===== src/rtl/point_link_arbiter.sv =====
// Round-robin arbiter that frames local requester bursts onto a point-to-point link
// as one header word followed by the requested number of payload words.
module point_link_arbiter #(
   parameter int NREQ  = 4,
   parameter int WIDTH = 16
) (
   input  logic                    clock,
   input  logic                    reset,
   input  logic [NREQ-1:0]         req,
   input  logic [4*NREQ-1:0]       req_len,
   input  logic [WIDTH*NREQ-1:0]   req_data,
   output logic [NREQ-1:0]         req_pop,
   input  logic                    link_hold,
   output logic [1:0]              link_tag,
   output logic [WIDTH-1:0]        link_data,
   output logic                    busy,
   output logic [3:0]              cur_src
);

   typedef enum logic {
      IDLE = 1'b0,
      DATA = 1'b1
   } state_t;

   localparam logic [1:0] TAG_IDLE = 2'b00;
   localparam logic [1:0] TAG_HDR  = 2'b01;
   localparam logic [1:0] TAG_PAY  = 2'b10;
   localparam logic [1:0] TAG_LAST = 2'b11;

   state_t           state;
   logic [4:0]       cnt;
   logic [3:0]       ptr;
   logic             found;
   logic [3:0]       winner;
   logic [3:0]       win_len;
   logic [4:0]       win_cnt;
   logic [WIDTH-1:0] header;
   logic [WIDTH-1:0] payload;

   // Search starts one past the last winner so every requester gets a turn.
   always_comb begin
      found  = 1'b0;
      winner = '0;
      for (int k = 1; k <= NREQ; k++) begin
         if (!found && req[(int'(ptr) + k) % NREQ]) begin
            found  = 1'b1;
            winner = 4'((int'(ptr) + k) % NREQ);
         end
      end
   end

   always_comb begin
      win_len     = req_len[4*winner +: 4];
      win_cnt     = (win_len == 4'd0) ? 5'd16 : {1'b0, win_len};
      header      = '0;
      header[7:4] = winner;
      header[3:0] = win_len;
      payload     = req_data[WIDTH*cur_src +: WIDTH];
   end

   always_comb begin
      req_pop = '0;
      if (state == DATA && !link_hold && !reset)
         req_pop = NREQ'(1) << cur_src;
   end

   assign busy = (state != IDLE);

   always_ff @(posedge clock) begin
      if (reset) begin
         state     <= IDLE;
         cnt       <= '0;
         ptr       <= 4'(NREQ - 1);
         cur_src   <= '0;
         link_tag  <= TAG_IDLE;
         link_data <= '0;
      end else begin
         case (state)
            IDLE: begin
               if (!link_hold && found) begin
                  link_tag  <= TAG_HDR;
                  link_data <= header;
                  ptr       <= winner;
                  cur_src   <= winner;
                  cnt       <= win_cnt;
                  state     <= DATA;
               end else begin
                  link_tag  <= TAG_IDLE;
                  link_data <= '0;
               end
            end
            DATA: begin
               // A held link keeps every register frozen until the remote side drains.
               if (!link_hold) begin
                  link_data <= payload;
                  cnt       <= cnt - 5'd1;
                  if (cnt == 5'd1) begin
                     link_tag <= TAG_LAST;
                     state    <= IDLE;
                  end else begin
                     link_tag <= TAG_PAY;
                  end
               end
            end
         endcase
      end
   end

endmodule


===== config.mk =====
export PLATFORM = ihp-sg13g2
export DESIGN_NAME = point_link_arbiter
export DESIGN_NICKNAME = d
export VERILOG_FILES = /design/src/rtl/point_link_arbiter.sv
export SDC_FILE = /design/constraint.sdc
export NUM_CORES = 1
export LEC_CHECK = 0
export CELL_PAD_IN_SITES_DETAIL_PLACEMENT = 1
export CELL_PAD_IN_SITES_GLOBAL_PLACEMENT = 2
export CORE_ASPECT_RATIO = 1.1
export CORE_MARGIN = 20
export CORE_UTILIZATION = 38
export CTS_CLUSTER_SIZE = 5
export DETAILED_ROUTE_END_ITERATION = 7
export DONT_BUFFER_PORTS = 1
export PLACE_DENSITY = 0.91
export SLEW_MARGIN = 0
export SYNTH_ARGS = -nofsm -noshare
export SYNTH_HDL_FRONTEND = slang
export SYNTH_SLANG_ARGS = --single-unit

===== constraint.sdc =====
create_clock -name clock -period 1.4 [get_ports clock]
set_clock_uncertainty 0.1 [all_clocks]
set_input_delay 0.14 -clock clock [delete_from_list [all_inputs] [get_ports clock]]
set_output_delay 0.14 -clock clock [all_outputs]
set_load 0.05 [all_outputs]

* Word level (Yosys, flattened, before mapping) *
Cells that the tools add are included.

storage, ports and cells
  input bits = 87
  word-level logic and storage cells = 80
  bits in registers = 30
  output and inout bits = 27

cells by class
  magnitude comparators = 4
  muxes and demuxes = 36
  bitwise operators = 5
  reduce and logical (&&, ||, !) cells = 18
  shift operators = 3
  equal/unequal tests = 3
  add/sub/neg operators = 5

operator list
  operator               count
  $shiftx A64 B9 Y16     1
  $pmux W16 S2           1
  $mux W4                5
  $mux W1                17
  $lt A3 B4 Y1 const B   4
  $mux W16               1
  $shiftx A16 B7 Y4      1
  $mux W5                3
  $pmux W5 S2            1
  $bmux W1 S2            4
  $mux W8                1
  $reduce_or A2 Y1       4
  $logic_and A1 B1 Y1    6
  $eq A5 B1 Y1 const B   1
  $logic_not A1 Y1       5
  $sub A5 B1 Y5 const B  1
  $add A2 B1 Y2 const B  2
  $add A2 B2 Y2 const B  2
  $and A1 B1 Y1 const A  4
  $logic_not A4 Y1       1
  $ne A2 B2 Y1 const B   2
  $pmux W2 S2            1
  $reduce_and A2 Y1      2
  $shl A1 B4 Y4 const A  1
  other kinds (3)        3

* Depth between registers and ports, before layout *
Gate-level depths: netlist of run 1.

  depth after elaboration = 21
  mapped depth = 8
  gate-level depth less buffers = 6

* Worst setup path before layout of run 1 *
OpenSTA, ideal clock, no wires.

  path type = flip-flop to output port
  start = register cur_src[1]
  end = output req_pop[2]
  arrival = 1,587 ps
  cell stages (with the launch flop) = 5
  required time = 1,160 ps
  path slack = -427 ps
  path buffers = 2
  cells stage by stage = dfrbpq_1 buf_1 buf_1 inv_1 nor4_1

between the ends
  word-level cells in the longest chain between the ends = 2

RTL lines
  item                    line  RTL
  start, declared         17    output logic [3:0] cur_src
  start signal, assigned  84    cur_src <= winner;
  $shl A1 B4 Y4           64    req_pop = NREQ'(1) << cur_src;
  $mux W4                 63    if (state == DATA && !link_hold && !reset)
  end, declared           12    output logic [NREQ-1:0] req_pop,

Every way passes these cells.

* Final worst setup path of run 1 *
  start = register state, in the netlist busy
  end = register ptr[1]

between the ends
  word-level cells in the longest chain between the ends = 2

RTL lines
  item                                line  RTL
  start, declared                     30    state_t state;
  start signal, assigned              71    state <= IDLE;
  start signal, assigned              86    state <= DATA;
  start signal, assigned              99    state <= IDLE;
  $not A1 Y1 (no source line)         n/a
  $reduce_and A2 Y1 (no source line)  n/a
  end signal, assigned                73    ptr <= 4'(NREQ - 1);
  end signal, assigned                83    ptr <= winner;
  end, declared                       32    logic [3:0] ptr;

Every way passes these cells.
A chain may end at the register's enable or synchronous reset.

==> results of run 1 <==
[final cells by class]
cell class | instances | area share, %
Multi-Input combinational cell | 138 | 46.6
Timing Repair Buffer | 39 | 11.5
Sequential cell | 28 | 33.1
Tie cell | 30 | 5.23
Clock buffer | 8 | 2.26
Inverter | 10 | 1.31
[registers in the layout, indices dropped and copies added (netlist names)]
name / count
link_data: 16
busy: 1
ptr: 2
link_tag: 2
cur_src: 2
cnt: 5
[through the flow]
step           utilization [%]  cells  TNS (ns)
2_1_floorplan                -    224         0
3_3_place_gp              44.5    226         0
3_5_place_dp              44.5    226         0
4_1_cts                   47.5    244         0
5_1_grt                   48.6    253   -0.0601
6_report                  48.6    253         0
[layer usage]
layer,vias to the layer above,GRT usage [%],share of wire [%]
Metal1,837,-,-
Metal2,753,18.1,55
Metal3,24,10.4,44
Metal4,0,0,1.8
Metal5,-,0,0
[power by group]
part | switching (mW) | internal [mW]
Combinational | 0.194 | 0.236
Clock | 0.179 | 0.156
Sequential | 0.0928 | 1.15
Total | 0.465 | 1.54
[synth_stat cells]
| cell | n |
|---|---|
| sg13g2_tiehi | 1 |
| sg13g2_nor3_1 | 4 |
| sg13g2_a21oi_1 | 26 |
| sg13g2_o21ai_1 | 7 |
| sg13g2_buf_2 | 3 |
| sg13g2_nand3_1 | 1 |
| sg13g2_tielo | 1 |
| sg13g2_or2_1 | 2 |
| sg13g2_a21o_1 | 4 |
| sg13g2_inv_1 | 10 |
| sg13g2_dfrbpq_1 | 28 |
| sg13g2_mux4_1 | 20 |
| sg13g2_mux2_1 | 7 |
| sg13g2_nand2_1 | 26 |
| sg13g2_nor4_1 | 6 |
| sg13g2_buf_1 | 13 |
| sg13g2_nor2b_1 | 2 |
| sg13g2_nand2b_1 | 12 |
| sg13g2_a221oi_1 | 3 |
| sg13g2_nor2_1 | 12 |
| sg13g2_a22oi_1 | 6 |
| sg13g2_buf_4 | 1 |
| sg13g2_buf_8 | 1 |
[repair_timing]
item                                   CTS  global route
gates cloned                             0             0
setup buffers                            0             6
endpoints found under the hold margin   25             0
resized for setup                        1             7
pin swaps                                0             2
setup endpoints to repair                1             7
hold buffers                            10             0
[cell families after synthesis]
logic type	synth area share, %
AOI/OAI and AO/OA	13.2
buffers and inverters	6.15
DFF	39.4
muxes	25.5
other	0.417
and+or+nand+nor	15.3
[worst reg2reg max path, stage delays in order, from the launching register on]
cell and delay [ns]:
sg13g2_dfrbpq_1 0.24, sg13g2_inv_1 0.14, sg13g2_nand2_1 0.17, sg13g2_a21oi_1 0.11, sg13g2_dlygate4sd3_1 0.40, sg13g2_nand2_1 0.07
[worst min path at each step]
stage | slack [ns] | to
2_1_floorplan | 0.22 | cnt[0]$_SDFFE_PP0P_
3_3_place_gp | 0.10 | cnt[3]$_SDFFE_PP0P_
3_5_place_dp | 0.11 | cnt[3]$_SDFFE_PP0P_
4_1_cts | 0.006 | link_data[7]$_SDFFE_PP0P_
5_1_grt | 0.02 | busy$_SDFF_PP0_
6_report | -0.004 | link_data[7]$_SDFFE_PP0P_
==> reports/qor.log, run 1 <==
INFO  layout         insertedDiodeCount=0
INFO  place          io_buffers=0
INFO  place          hpwlAfterDp=7.42mm
INFO  clocking       cts.reportedPaths.clkPinSlew=0.05ns
INFO  sta            final_hold_viol_count=2
INFO  floorplanning  die_area=18400squm
INFO  logic_synthesis post-synth-top-area-cell=sg13g2_dfrbpq_1
INFO  sta            holdWs=-0.00436ns
INFO  clocking       tritoncts=done
INFO  clocking       clkSinkCount=28
INFO  logic_synthesis yosysUniqueCellTypes=23
INFO  route          routed_via_count=1614
INFO  clocking       cts.root.buffer_cell=sg13g2_buf_4
INFO  global_routing grt_use_total=6.87%
INFO  min_path       timing.hold.worst.start=link_hold
INFO  worst_setup_path r2r_end=ptr[1]$_SDFFE_PP1P_
INFO  floorplanning  top_level_ports=114
INFO  worst_setup_path crit_path_max_fanout=7
INFO  worst_setup_path timing.critical_path.buf_inv=2
INFO  floorplanning  chipHeight=140microns
INFO  worst_setup_path critical_path.endpoint=ptr[1]$_SDFFE_PP1P_
INFO  sta            setup-violations-final=0
INFO  floorplanning  core_area=8570squm
INFO  logic_synthesis synth.top_cells.by_area=sg13g2_dfrbpq_1 39%, sg13g2_mux4_1 22%, sg13g2_a21oi_1 6.8%
INFO  place          worst_case_setup_slack_after_placement=0.0215ns
INFO  route          total_iterations_of_the_first_detailed_routing_run=4
INFO  sta            report.final.slew_viol_count=0
INFO  layout         multi_input_area=1940squm
INFO  sta            maxClockFrequency=0.736GHz
INFO  worst_setup_path cp_data_required_time=1.38ns
INFO  worst_setup_path classification_of_the_worst_setup_path=reg2reg
INFO  clocking       cts_max_level=2
INFO  route          avgViaCountPerCell=6.38
INFO  sta            fanout_violations=0
INFO  worst_setup_path critPathMostFrequentCell=sg13g2_nand2_1
INFO  job            drv_cap=0
INFO  route          drt_drc_violations_left=0
INFO  run_status     outcome=finished with violations
INFO  layout         nets=339
INFO  worst_setup_path r2r.worst_path.cells=5
INFO  run_status     violations=negative hold slack
INFO  sta            period_minus_slack=1.36ns
INFO  sta            tcrit_tclk_final=97.1%
INFO  clocking       worstSkewPairLatency=0.20ns
INFO  logic_synthesis syn-cell-area=3480squm
INFO  layout         most-common-layout-cells=28 x sg13g2_tiehi, 25 x sg13g2_nand2_1, 25 x sg13g2_a21oi_1
INFO  logic_synthesis sequential_to_total_area_share_from_yosys_stat=39.4%
INFO  power_and_ir_drop design_power_total=2.01mW
INFO  logic_synthesis netlist.area_leader.share=39.4%
INFO  floorplanning  well_tap_count=0
INFO  logic_synthesis syn_inst=196
INFO  place          placed_cell_area=3820squm
INFO  worst_setup_path reg2reg_from=busy$_SDFF_PP0_
INFO  layout         final_layout_size_suffix_gt1_share=11.5%
INFO  layout         final_area=4170squm
INFO  power_and_ir_drop p_leak=271nW
INFO  power_and_ir_drop power.density_cell_area=482nW/um^2
INFO  sta            worst_max_slew_pin_slew=0.489ns
INFO  sta            final.setup.worst_slack=0.0411ns
INFO  route          wire_per_inst=37.8microns
INFO  sta            rsz_0062_raised_after_global_routing=yes
INFO  logic_synthesis ys_seq_elements=28
INFO  logic_synthesis warnings_from_yosys=1
INFO  global_routing grt_antenna_before_repair=0
INFO  power_and_ir_drop power.ir.vdd_worst=0.00310V
INFO  floorplanning  row_count=25
INFO  worst_setup_path critPathCaptureType=flop
INFO  layout         layout_commonest_cell=sg13g2_tiehi
INFO  worst_setup_path r2r_setup_slack=0.04ns
INFO  route          remaining_antenna_violation_count=0
INFO  logic_synthesis postSynthAreaPerCell=17.8squm
INFO  worst_setup_path timing.critical_path.slowest_stage_cell=sg13g2_dlygate4sd3_1
INFO  global_routing global_route.overflow_total=0
INFO  global_routing grt_pass1_vias=1668
INFO  sta            relSlewSlack=80.5%
INFO  worst_setup_path cp.depth=5
INFO  global_routing grt_max_degree=26
INFO  worst_setup_path cpLargestDelayFamily=buffers and inverters
INFO  worst_setup_path critical_path.max_stage_delay=0.40ns
INFO  min_path       hold_path_depth=2
INFO  place          gpl.final_weighted_congestion=0.613
INFO  floorplanning  start_util=40.6%
INFO  worst_setup_path crit_chain=inv_1 -> nand2_1 -> a21oi_1 -> dlygate4sd3_1 -> nand2_1
INFO  clocking       cts_buffer_depth=2
INFO  layout         layout.filler_cells=585
INFO  route          metal2_length=5.23mm
INFO  min_path       min_path_type=in2reg
INFO  worst_setup_path cp_data_arrival_time=1.34ns
INFO  route          detailroute.wirelength.metal3=4.16mm
INFO  global_routing first_pass_grt_wire_length=13.3mm
INFO  layout         synth_to_final_area_change=19.7%
INFO  route          wirelength=9.57mm
INFO  layout         register_area=1380squm
INFO  worst_setup_path critical_path.startpoint_type=flop
INFO  route          initialDrtViolationCount=113
INFO  clocking       numCtsBuffers=5
INFO  floorplanning  die_width=131microns
INFO  worst_setup_path startpoint=busy$_SDFF_PP0_
INFO  route          metal4RoutedLength=168microns
(Power assumes the default switching activity.)
==> inputs of run 2 (changes only) <==
--- a/config.mk
+++ b/config.mk
@@ -7,8 +7,7 @@
 export LEC_CHECK = 0
 export CELL_PAD_IN_SITES_DETAIL_PLACEMENT = 1
 export CELL_PAD_IN_SITES_GLOBAL_PLACEMENT = 2
-export CORE_ASPECT_RATIO = 1.1
-export CORE_MARGIN = 20
+export CORE_ASPECT_RATIO = 0.7
 export CORE_UTILIZATION = 38
 export CTS_CLUSTER_SIZE = 5
 export DETAILED_ROUTE_END_ITERATION = 7
==> reports/qor.log, run 2 (synthesized netlist as in run 1, its figures left out) <==
INFO  layout         registers.top_by_ff_count=link_data [unchanged]
INFO  sta            final_hold_viol_count=8 [was 2]
INFO  floorplanning  top_level_ports=114 [unchanged]
INFO  worst_setup_path r2r_setup_slack=-0.1ns [was 0.04 ns]
INFO  route          drt_drc_violations_left=0 [unchanged]
INFO  place          io_buffers=0 [unchanged]
INFO  floorplanning  row_count=20 [was 25]
INFO  worst_setup_path crit_path_max_fanout=5 [was 7]
INFO  place          worst_case_setup_slack_after_placement=-0.0754ns [was 0.0215 ns]
INFO  layout         insertedDiodeCount=0 [unchanged]
INFO  sta            fanout_violations=0 [unchanged]
INFO  layout         largest_register_ffs=16 [unchanged]
INFO  sta            final.setup.tns=-0.282ns [was 0 ns]
INFO  route          routed_via_count=1600 [was 1614]
INFO  sta            tcrit_tclk_final=107% [was 97.1%]
INFO  clocking       clkSinkCount=28 [unchanged]
INFO  global_routing grt_antenna_before_repair=0 [unchanged]
INFO  run_status     violations=negative hold slack, negative setup slack [was negative hold slack]
INFO  route          wire_per_inst=37.2microns [was 37.8 microns]
INFO  sta            period_minus_slack=1.50ns [was 1.36 ns]
INFO  route          initialDrtViolationCount=75 [was 113]
INFO  sta            holdWs=-0.00941ns [was -0.00436 ns]
INFO  worst_setup_path critPathCaptureType=flop [unchanged]
INFO  global_routing grt_max_degree=28 [was 26]
INFO  layout         most-common-layout-cells=28 x sg13g2_tiehi, 24 x sg13g2_nand2_1, 24 x sg13g2_dfrbpq_1 [was 28 x sg13g2_tiehi, 25 x sg13g2_nand2_1, 25 x sg13g2_a21oi_1]
INFO  run_status     outcome=finished with violations [unchanged]
INFO  power_and_ir_drop power.density_cell_area=482nW/um^2 [about the same]
INFO  global_routing grt_use_total=7.07% [was 6.87%]
INFO  clocking       cts.reportedPaths.clkPinSlew=0.05ns [about the same]
INFO  layout         layout_commonest_cell=sg13g2_tiehi [unchanged]
INFO  floorplanning  core_area=8600squm [was 8570 sq um]
INFO  floorplanning  chipHeight=115microns [was 140 microns]
INFO  min_path       min_path_type=in2reg [unchanged]
INFO  route          wirelength=9.38mm [was 9.57 mm]
INFO  sta            maxClockFrequency=0.667GHz [was 0.736 GHz]
INFO  power_and_ir_drop power.ir.vdd_worst=0.00340V [was 0.00310 V]
INFO  clocking       cts.root.buffer_cell=sg13g2_buf_4 [unchanged]
INFO  worst_setup_path cp_data_required_time=1.36ns [was 1.38 ns]
INFO  sta            final.setup.worst_slack=-0.0991ns [was 0.0411 ns]
INFO  layout         reg_top3=link_data (16), cnt (5) [unchanged]
INFO  sta            relSlewSlack=76.8% [was 80.5%]
INFO  sta            report.final.slew_viol_count=0 [unchanged]
INFO  clocking       cts_max_level=2 [unchanged]
INFO  floorplanning  die_area=17200squm [was 18400 sq um]
INFO  worst_setup_path r2r_end=cnt[0]$_SDFFE_PP0P_ [was ptr[1]$_SDFFE_PP1P_]
INFO  worst_setup_path reg2reg_from=ptr[0]$_SDFFE_PP1P_ [was busy$_SDFF_PP0_]
INFO  sta            setup-violations-final=3 [was 0]
INFO  floorplanning  die_width=149microns [was 131 microns]
INFO  route          avgViaCountPerCell=6.35 [was 6.38]
INFO  min_path       hold_path_depth=2 [unchanged]
INFO  clocking       worstSkewPairLatency=0.19ns [was 0.20 ns]
INFO  worst_setup_path cp_data_arrival_time=1.46ns [was 1.34 ns]
INFO  job            drv_cap=0 [unchanged]
INFO  clocking       tritoncts=done [unchanged]
INFO  global_routing global_route.overflow_total=0 [unchanged]
INFO  clocking       cts_buffer_depth=2 [unchanged]
INFO  global_routing first_pass_grt_wire_length=13.2mm [was 13.3 mm]
INFO  clocking       numCtsBuffers=5 [unchanged]
INFO  place          gpl.final_weighted_congestion=0.541 [was 0.613]
INFO  global_routing grt_pass1_vias=1727 [was 1668]
INFO  layout         final_layout_size_suffix_gt1_share=12.7% [was 11.5%]
INFO  min_path       timing.hold.worst.start=link_hold [unchanged]
INFO  floorplanning  start_util=40.5% [was 40.6%]
INFO  place          hpwlAfterDp=7.20mm [was 7.42 mm]
INFO  worst_setup_path classification_of_the_worst_setup_path=reg2reg [unchanged]
INFO  route          remaining_antenna_violation_count=0 [unchanged]
INFO  layout         synth_to_final_area_change=19.5% [was 19.7%]
INFO  worst_setup_path critical_path.startpoint_type=flop [unchanged]
INFO  power_and_ir_drop p_leak=275nW [was 271 nW]
INFO  route          total_iterations_of_the_first_detailed_routing_run=4 [unchanged]
INFO  min_path       min_to=link_data[12]$_SDFFE_PP0P_ [was link_data[7]$_SDFFE_PP0P_]
INFO  worst_setup_path r2r.worst_path.cells=8 [was 5]
INFO  sta            worst_max_slew_pin_slew=0.582ns [was 0.489 ns]
INFO  sta            rsz_0062_raised_after_global_routing=yes [unchanged]
INFO  floorplanning  well_tap_count=0 [unchanged]
INFO  layout         nets=339 [unchanged]
[run 2: changes by cell type in the layout (fill, tap and decap cells not counted), sizes merged]
| cell | delta |
|---|---|
| dlygate4sd3 | -2 |
| buf | +1 |
[run 2: critical path: stages, from the launching register on]
cell	delay, ns
sg13g2_dfrbpq_2	0.20
sg13g2_o21ai_1	0.06
sg13g2_o21ai_1	0.11
sg13g2_a221oi_1	0.22
sg13g2_buf_4	0.19
sg13g2_mux4_1	0.19
sg13g2_buf_1	0.10
sg13g2_nand2_1	0.06
sg13g2_a221oi_1	0.14
[run 2: repair_timing]
| action | 4_1_cts | 5_1_grt |
|---|---|---|
| hold buffers | 7 | 1 |
| pin swaps | 2 | 2 |
| endpoints found under the setup margin | 1 | 14 |
| hold endpoints to repair | 28 | 1 |
| setup buffers | 4 | 3 |
| gates resized for setup | 4 | 6 |
[run 2: final cells by class]
cell class                 count  area, sq um
tie                           30          218
multi-input combinational    138         1960
fill                         588         4440
sequential                    28         1380
clock buffer                   7         87.1
timing repair buffer          39          463
inverter                      10         54.4
[run 2: metal layers]
metal	track usage (%)	wire, microns
Metal3	10.8	3900
Metal2	18.5	5380
Metal5	0	0
Metal4	0	102
[run 2: report_power, final]
group	total (mW)	internal (mW)	switching, mW
combinational	0.445	0.236	0.208
sequential	1.23	1.15	0.0837
clock	0.325	0.149	0.177
[run 2: how the worst max path moves through the flow]
stage / start / to / slack (ns) / cells after the start
2_1_floorplan: cur_src[0]$_SDFFE_PP0P_ / req_pop[3] / 0.05 / 4
3_3_place_gp: ptr[0]$_SDFFE_PP1P_ / cnt[4]$_SDFFE_PP0P_ / 0.03 / 7
3_5_place_dp: ptr[0]$_SDFFE_PP1P_ / cnt[4]$_SDFFE_PP0P_ / -0.08 / 7
4_1_cts: cur_src[1]$_SDFFE_PP0P_ / req_pop[2] / 0.004 / 4
5_1_grt: ptr[0]$_SDFFE_PP1P_ / link_data[0]$_SDFFE_PP0P_ / -0.18 / 8
6_report: ptr[0]$_SDFFE_PP1P_ / cnt[0]$_SDFFE_PP0P_ / -0.1 / 8
[run 2: metrics by stage]
stage	total power, mW	instance area, sq um	std cells	utilization, %	hold slack, ns
6_report	2.00	4160	252	48.4	-0.00941
5_1_grt	2.09	4160	252	48.4	0.00949
4_1_cts	2.00	4070	244	47.3	0.00319
3_5_place_dp	1.64	3810	226	44.3	0.103
3_3_place_gp	1.63	3810	226	44.3	0.102
2_1_floorplan	1.58	3750	224	-	0.219
==> inputs of run 3 (changes only) <==
--- a/config.mk
+++ b/config.mk
@@ -5,9 +5,11 @@
 export SDC_FILE = /design/constraint.sdc
 export NUM_CORES = 1
 export LEC_CHECK = 0
+export CAP_MARGIN = 15
 export CELL_PAD_IN_SITES_DETAIL_PLACEMENT = 1
 export CELL_PAD_IN_SITES_GLOBAL_PLACEMENT = 2
 export CORE_ASPECT_RATIO = 0.7
+export CORE_MARGIN = 20
 export CORE_UTILIZATION = 38
 export CTS_CLUSTER_SIZE = 5
 export DETAILED_ROUTE_END_ITERATION = 7
==> reports/qor.log, run 3 (synthesized netlist as in run 1, its figures left out) <==
INFO  layout         layout_commonest_cell=sg13g2_buf_1 [was sg13g2_tiehi]
INFO  worst_setup_path critical_path.startpoint_type=flop [unchanged]
INFO  layout         final_area=4280squm [was 4160 sq um]
INFO  layout         registers.top_by_ff_count=link_data [unchanged]
INFO  route          avgViaCountPerCell=6.17 [was 6.35]
INFO  place          hpwlAfterDp=7.36mm [was 7.20 mm]
INFO  layout         most-common-layout-cells=37 x sg13g2_buf_1, 28 x sg13g2_tiehi, 25 x sg13g2_nand2_1 [was 28 x sg13g2_tiehi, 24 x sg13g2_nand2_1, 24 x sg13g2_dfrbpq_1]
INFO  min_path       min_to=link_data[12]$_SDFFE_PP0P_ [unchanged]
INFO  global_routing grt_use_total=6.48% [was 7.07%]
INFO  clocking       cts.root.buffer_cell=sg13g2_buf_4 [unchanged]
INFO  floorplanning  die_area=18500squm [was 17200 sq um]
INFO  clocking       numCtsBuffers=5 [unchanged]
INFO  run_status     outcome=finished with violations [unchanged]
INFO  global_routing global_route.overflow_total=0 [unchanged]
INFO  sta            rsz_0062_raised_after_global_routing=yes [unchanged]
INFO  floorplanning  die_width=154microns [was 149 microns]
INFO  sta            relSlewSlack=88.1% [was 76.8%]
INFO  sta            setup-violations-final=3 [unchanged]
INFO  worst_setup_path r2r.worst_path.cells=9 [was 8]
INFO  floorplanning  top_level_ports=114 [unchanged]
INFO  min_path       hold_path_depth=2 [unchanged]
INFO  sta            maxClockFrequency=0.697GHz [was 0.667 GHz]
INFO  worst_setup_path reg2reg_from=ptr[0]$_SDFFE_PP1P_ [unchanged]
INFO  clocking       tritoncts=done [unchanged]
INFO  clocking       clkSinkCount=28 [unchanged]
INFO  layout         final_layout_size_suffix_gt1_share=11.3% [was 12.7%]
INFO  global_routing grt_max_degree=29 [was 28]
INFO  clocking       cts.reportedPaths.clkPinSlew=0.06ns [was 0.05 ns]
INFO  worst_setup_path r2r_end=link_data[2]$_SDFFE_PP0P_ [was cnt[0]$_SDFFE_PP0P_]
INFO  min_path       min_path_type=in2reg [unchanged]
INFO  route          metal2_length=5.58mm [was 5.38 mm]
INFO  route          routed_via_count=1641 [was 1600]
INFO  worst_setup_path classification_of_the_worst_setup_path=reg2reg [unchanged]
INFO  layout         synth_to_final_area_change=23.0% [was 19.5%]
INFO  global_routing first_pass_grt_wire_length=13.1mm [was 13.2 mm]
INFO  layout         nets=352 [was 339]
INFO  floorplanning  chipHeight=120microns [was 115 microns]
INFO  floorplanning  core_area=8600squm [unchanged]
INFO  clocking       worstSkewPairLatency=0.20ns [was 0.19 ns]
INFO  clocking       cts_max_level=2 [unchanged]
INFO  route          drt_drc_violations_left=0 [unchanged]
INFO  floorplanning  row_count=20 [unchanged]
INFO  route          initialDrtViolationCount=70 [was 75]
INFO  sta            fanout_violations=0 [unchanged]
INFO  clocking       cts_buffer_depth=2 [unchanged]
INFO  worst_setup_path critPathCaptureType=flop [unchanged]
INFO  layout         layout.filler_cells=574 [was 588]
INFO  worst_setup_path crit_path_max_fanout=4 [was 5]
INFO  global_routing grt_pass1_vias=1758 [was 1727]
INFO  route          wire_per_inst=36.8microns [was 37.2 microns]
INFO  power_and_ir_drop design_power_total=2.04mW [was 2.00 mW]
INFO  job            drv_cap=0 [unchanged]
INFO  run_status     violations=negative hold slack, negative setup slack [unchanged]
INFO  route          remaining_antenna_violation_count=0 [unchanged]
INFO  place          placed_cell_area=3810squm [about the same]
INFO  sta            report.final.slew_viol_count=0 [unchanged]
INFO  layout         utilization=49.8% [was 48.4%]
INFO  floorplanning  start_util=40.5% [unchanged]
INFO  route          detailroute.wirelength.metal3=4.12mm [was 3.90 mm]
INFO  sta            tcrit_tclk_final=103% [was 107%]
INFO  sta            period_minus_slack=1.44ns [was 1.50 ns]
INFO  layout         reg_top3=link_data (16), cnt (5) [unchanged]
INFO  worst_setup_path cp_data_required_time=1.38ns [was 1.36 ns]
INFO  min_path       timing.hold.worst.start=link_hold [unchanged]
INFO  floorplanning  well_tap_count=0 [unchanged]
INFO  place          gpl.final_weighted_congestion=0.569 [was 0.541]
INFO  worst_setup_path cp_data_arrival_time=1.42ns [was 1.46 ns]
INFO  route          metal4RoutedLength=91microns [was 102 microns]
INFO  route          wirelength=9.79mm [was 9.38 mm]
INFO  sta            final.setup.worst_slack=-0.0354ns [was -0.0991 ns]
INFO  sta            worst_max_slew_pin_slew=0.298ns [was 0.582 ns]
INFO  sta            final_hold_viol_count=7 [was 8]
INFO  power_and_ir_drop power.density_cell_area=477nW/um^2 [was 482 nW/um^2]
INFO  global_routing grt_antenna_before_repair=0 [unchanged]
INFO  power_and_ir_drop p_leak=268nW [was 275 nW]
INFO  layout         insertedDiodeCount=0 [unchanged]
INFO  power_and_ir_drop power.ir.vdd_worst=0.00800V [was 0.00340 V]
INFO  worst_setup_path r2r_setup_slack=-0.04ns [was -0.1 ns]
INFO  sta            holdWs=-0.0117ns [was -0.00941 ns]
INFO  layout         largest_register_ffs=16 [unchanged]
INFO  place          io_buffers=0 [unchanged]
INFO  route          total_iterations_of_the_first_detailed_routing_run=4 [unchanged]
==> run 3: per-layer routing <==
metal / global-route usage (%) / vias up / part of all wire, %
Metal4: 0 / 0 / 0.93
Metal2: 16.4 / 768 / 57
Metal5: 0 / - / 0
Metal1: - / 859 / -
Metal3: 10.3 / 14 / 42
==> run 3: where the power goes <==
| part | switching, mW | total [mW] | internal, mW |
|---|---|---|---|
| logic | 0.211 | 0.463 | 0.253 |
| registers | 0.0871 | 1.24 | 1.15 |
| clock network | 0.183 | 0.340 | 0.157 |
| total | 0.481 | 2.04 | 1.56 |
==> run 3: per-stage QoR <==
stage	cells	TNS, ns	hold WS [ns]	setup slack (ns)
2_1_floorplan	224	0	0.219	0.0490
3_3_place_gp	229	0	0.105	0.0188
3_5_place_dp	229	-0.0308	0.106	-0.0308
4_1_cts	245	0	0.000388	0.00407
5_1_grt	266	-0.665	0.0114	-0.0999
6_report	266	-0.0925	-0.0117	-0.0354
==> run 3: timing repair <==
action                     in CTS  in global routing
setup buffers                   2                 16
setup endpoints to repair       1                  9
hold endpoints to repair       26                  2
hold buffers                    6                  2
pin swaps                       1                  5
gates resized for setup         2                 10
==> run 3: area by class of cell <==
cell class / count / area, sq um / area share [%]
sequential: 28 / 1380 / 32.2
tie: 30 / 218 / 5.09
multi-input combinational: 138 / 1970 / 46.0
clock buffer: 8 / 94.3 / 2.20
inverter: 10 / 54.4 / 1.27
timing repair buffer: 52 / 566 / 13.2
==> run 3: worst max-delay path by stage <==
stage               slack, ns                        end               startpoint  cells after the start
floorplan                0.05                 req_pop[3]  cur_src[0]$_SDFFE_PP0P_                      4
global placement         0.02        cnt[4]$_SDFFE_PP0P_      ptr[0]$_SDFFE_PP1P_                      7
detailed placement      -0.03        cnt[4]$_SDFFE_PP0P_      ptr[0]$_SDFFE_PP1P_                      7
CTS                     0.004        cnt[4]$_SDFFE_PP0P_      ptr[0]$_SDFFE_PP1P_                      7
global route             -0.1        cnt[0]$_SDFFE_PP0P_      ptr[1]$_SDFFE_PP1P_                      9
finish                  -0.04  link_data[2]$_SDFFE_PP0P_      ptr[0]$_SDFFE_PP1P_                      9
==> run 3: worst max-delay path, cell delays in order (launching register included) <==
cell and delay (ns):
sg13g2_dfrbpq_2 0.21, sg13g2_o21ai_1 0.05, sg13g2_o21ai_1 0.07, sg13g2_a221oi_1 0.19, sg13g2_buf_4 0.16, sg13g2_buf_8 0.08, sg13g2_mux4_1 0.25, sg13g2_buf_1 0.10
sg13g2_nand2_2 0.06, sg13g2_a21oi_2 0.05
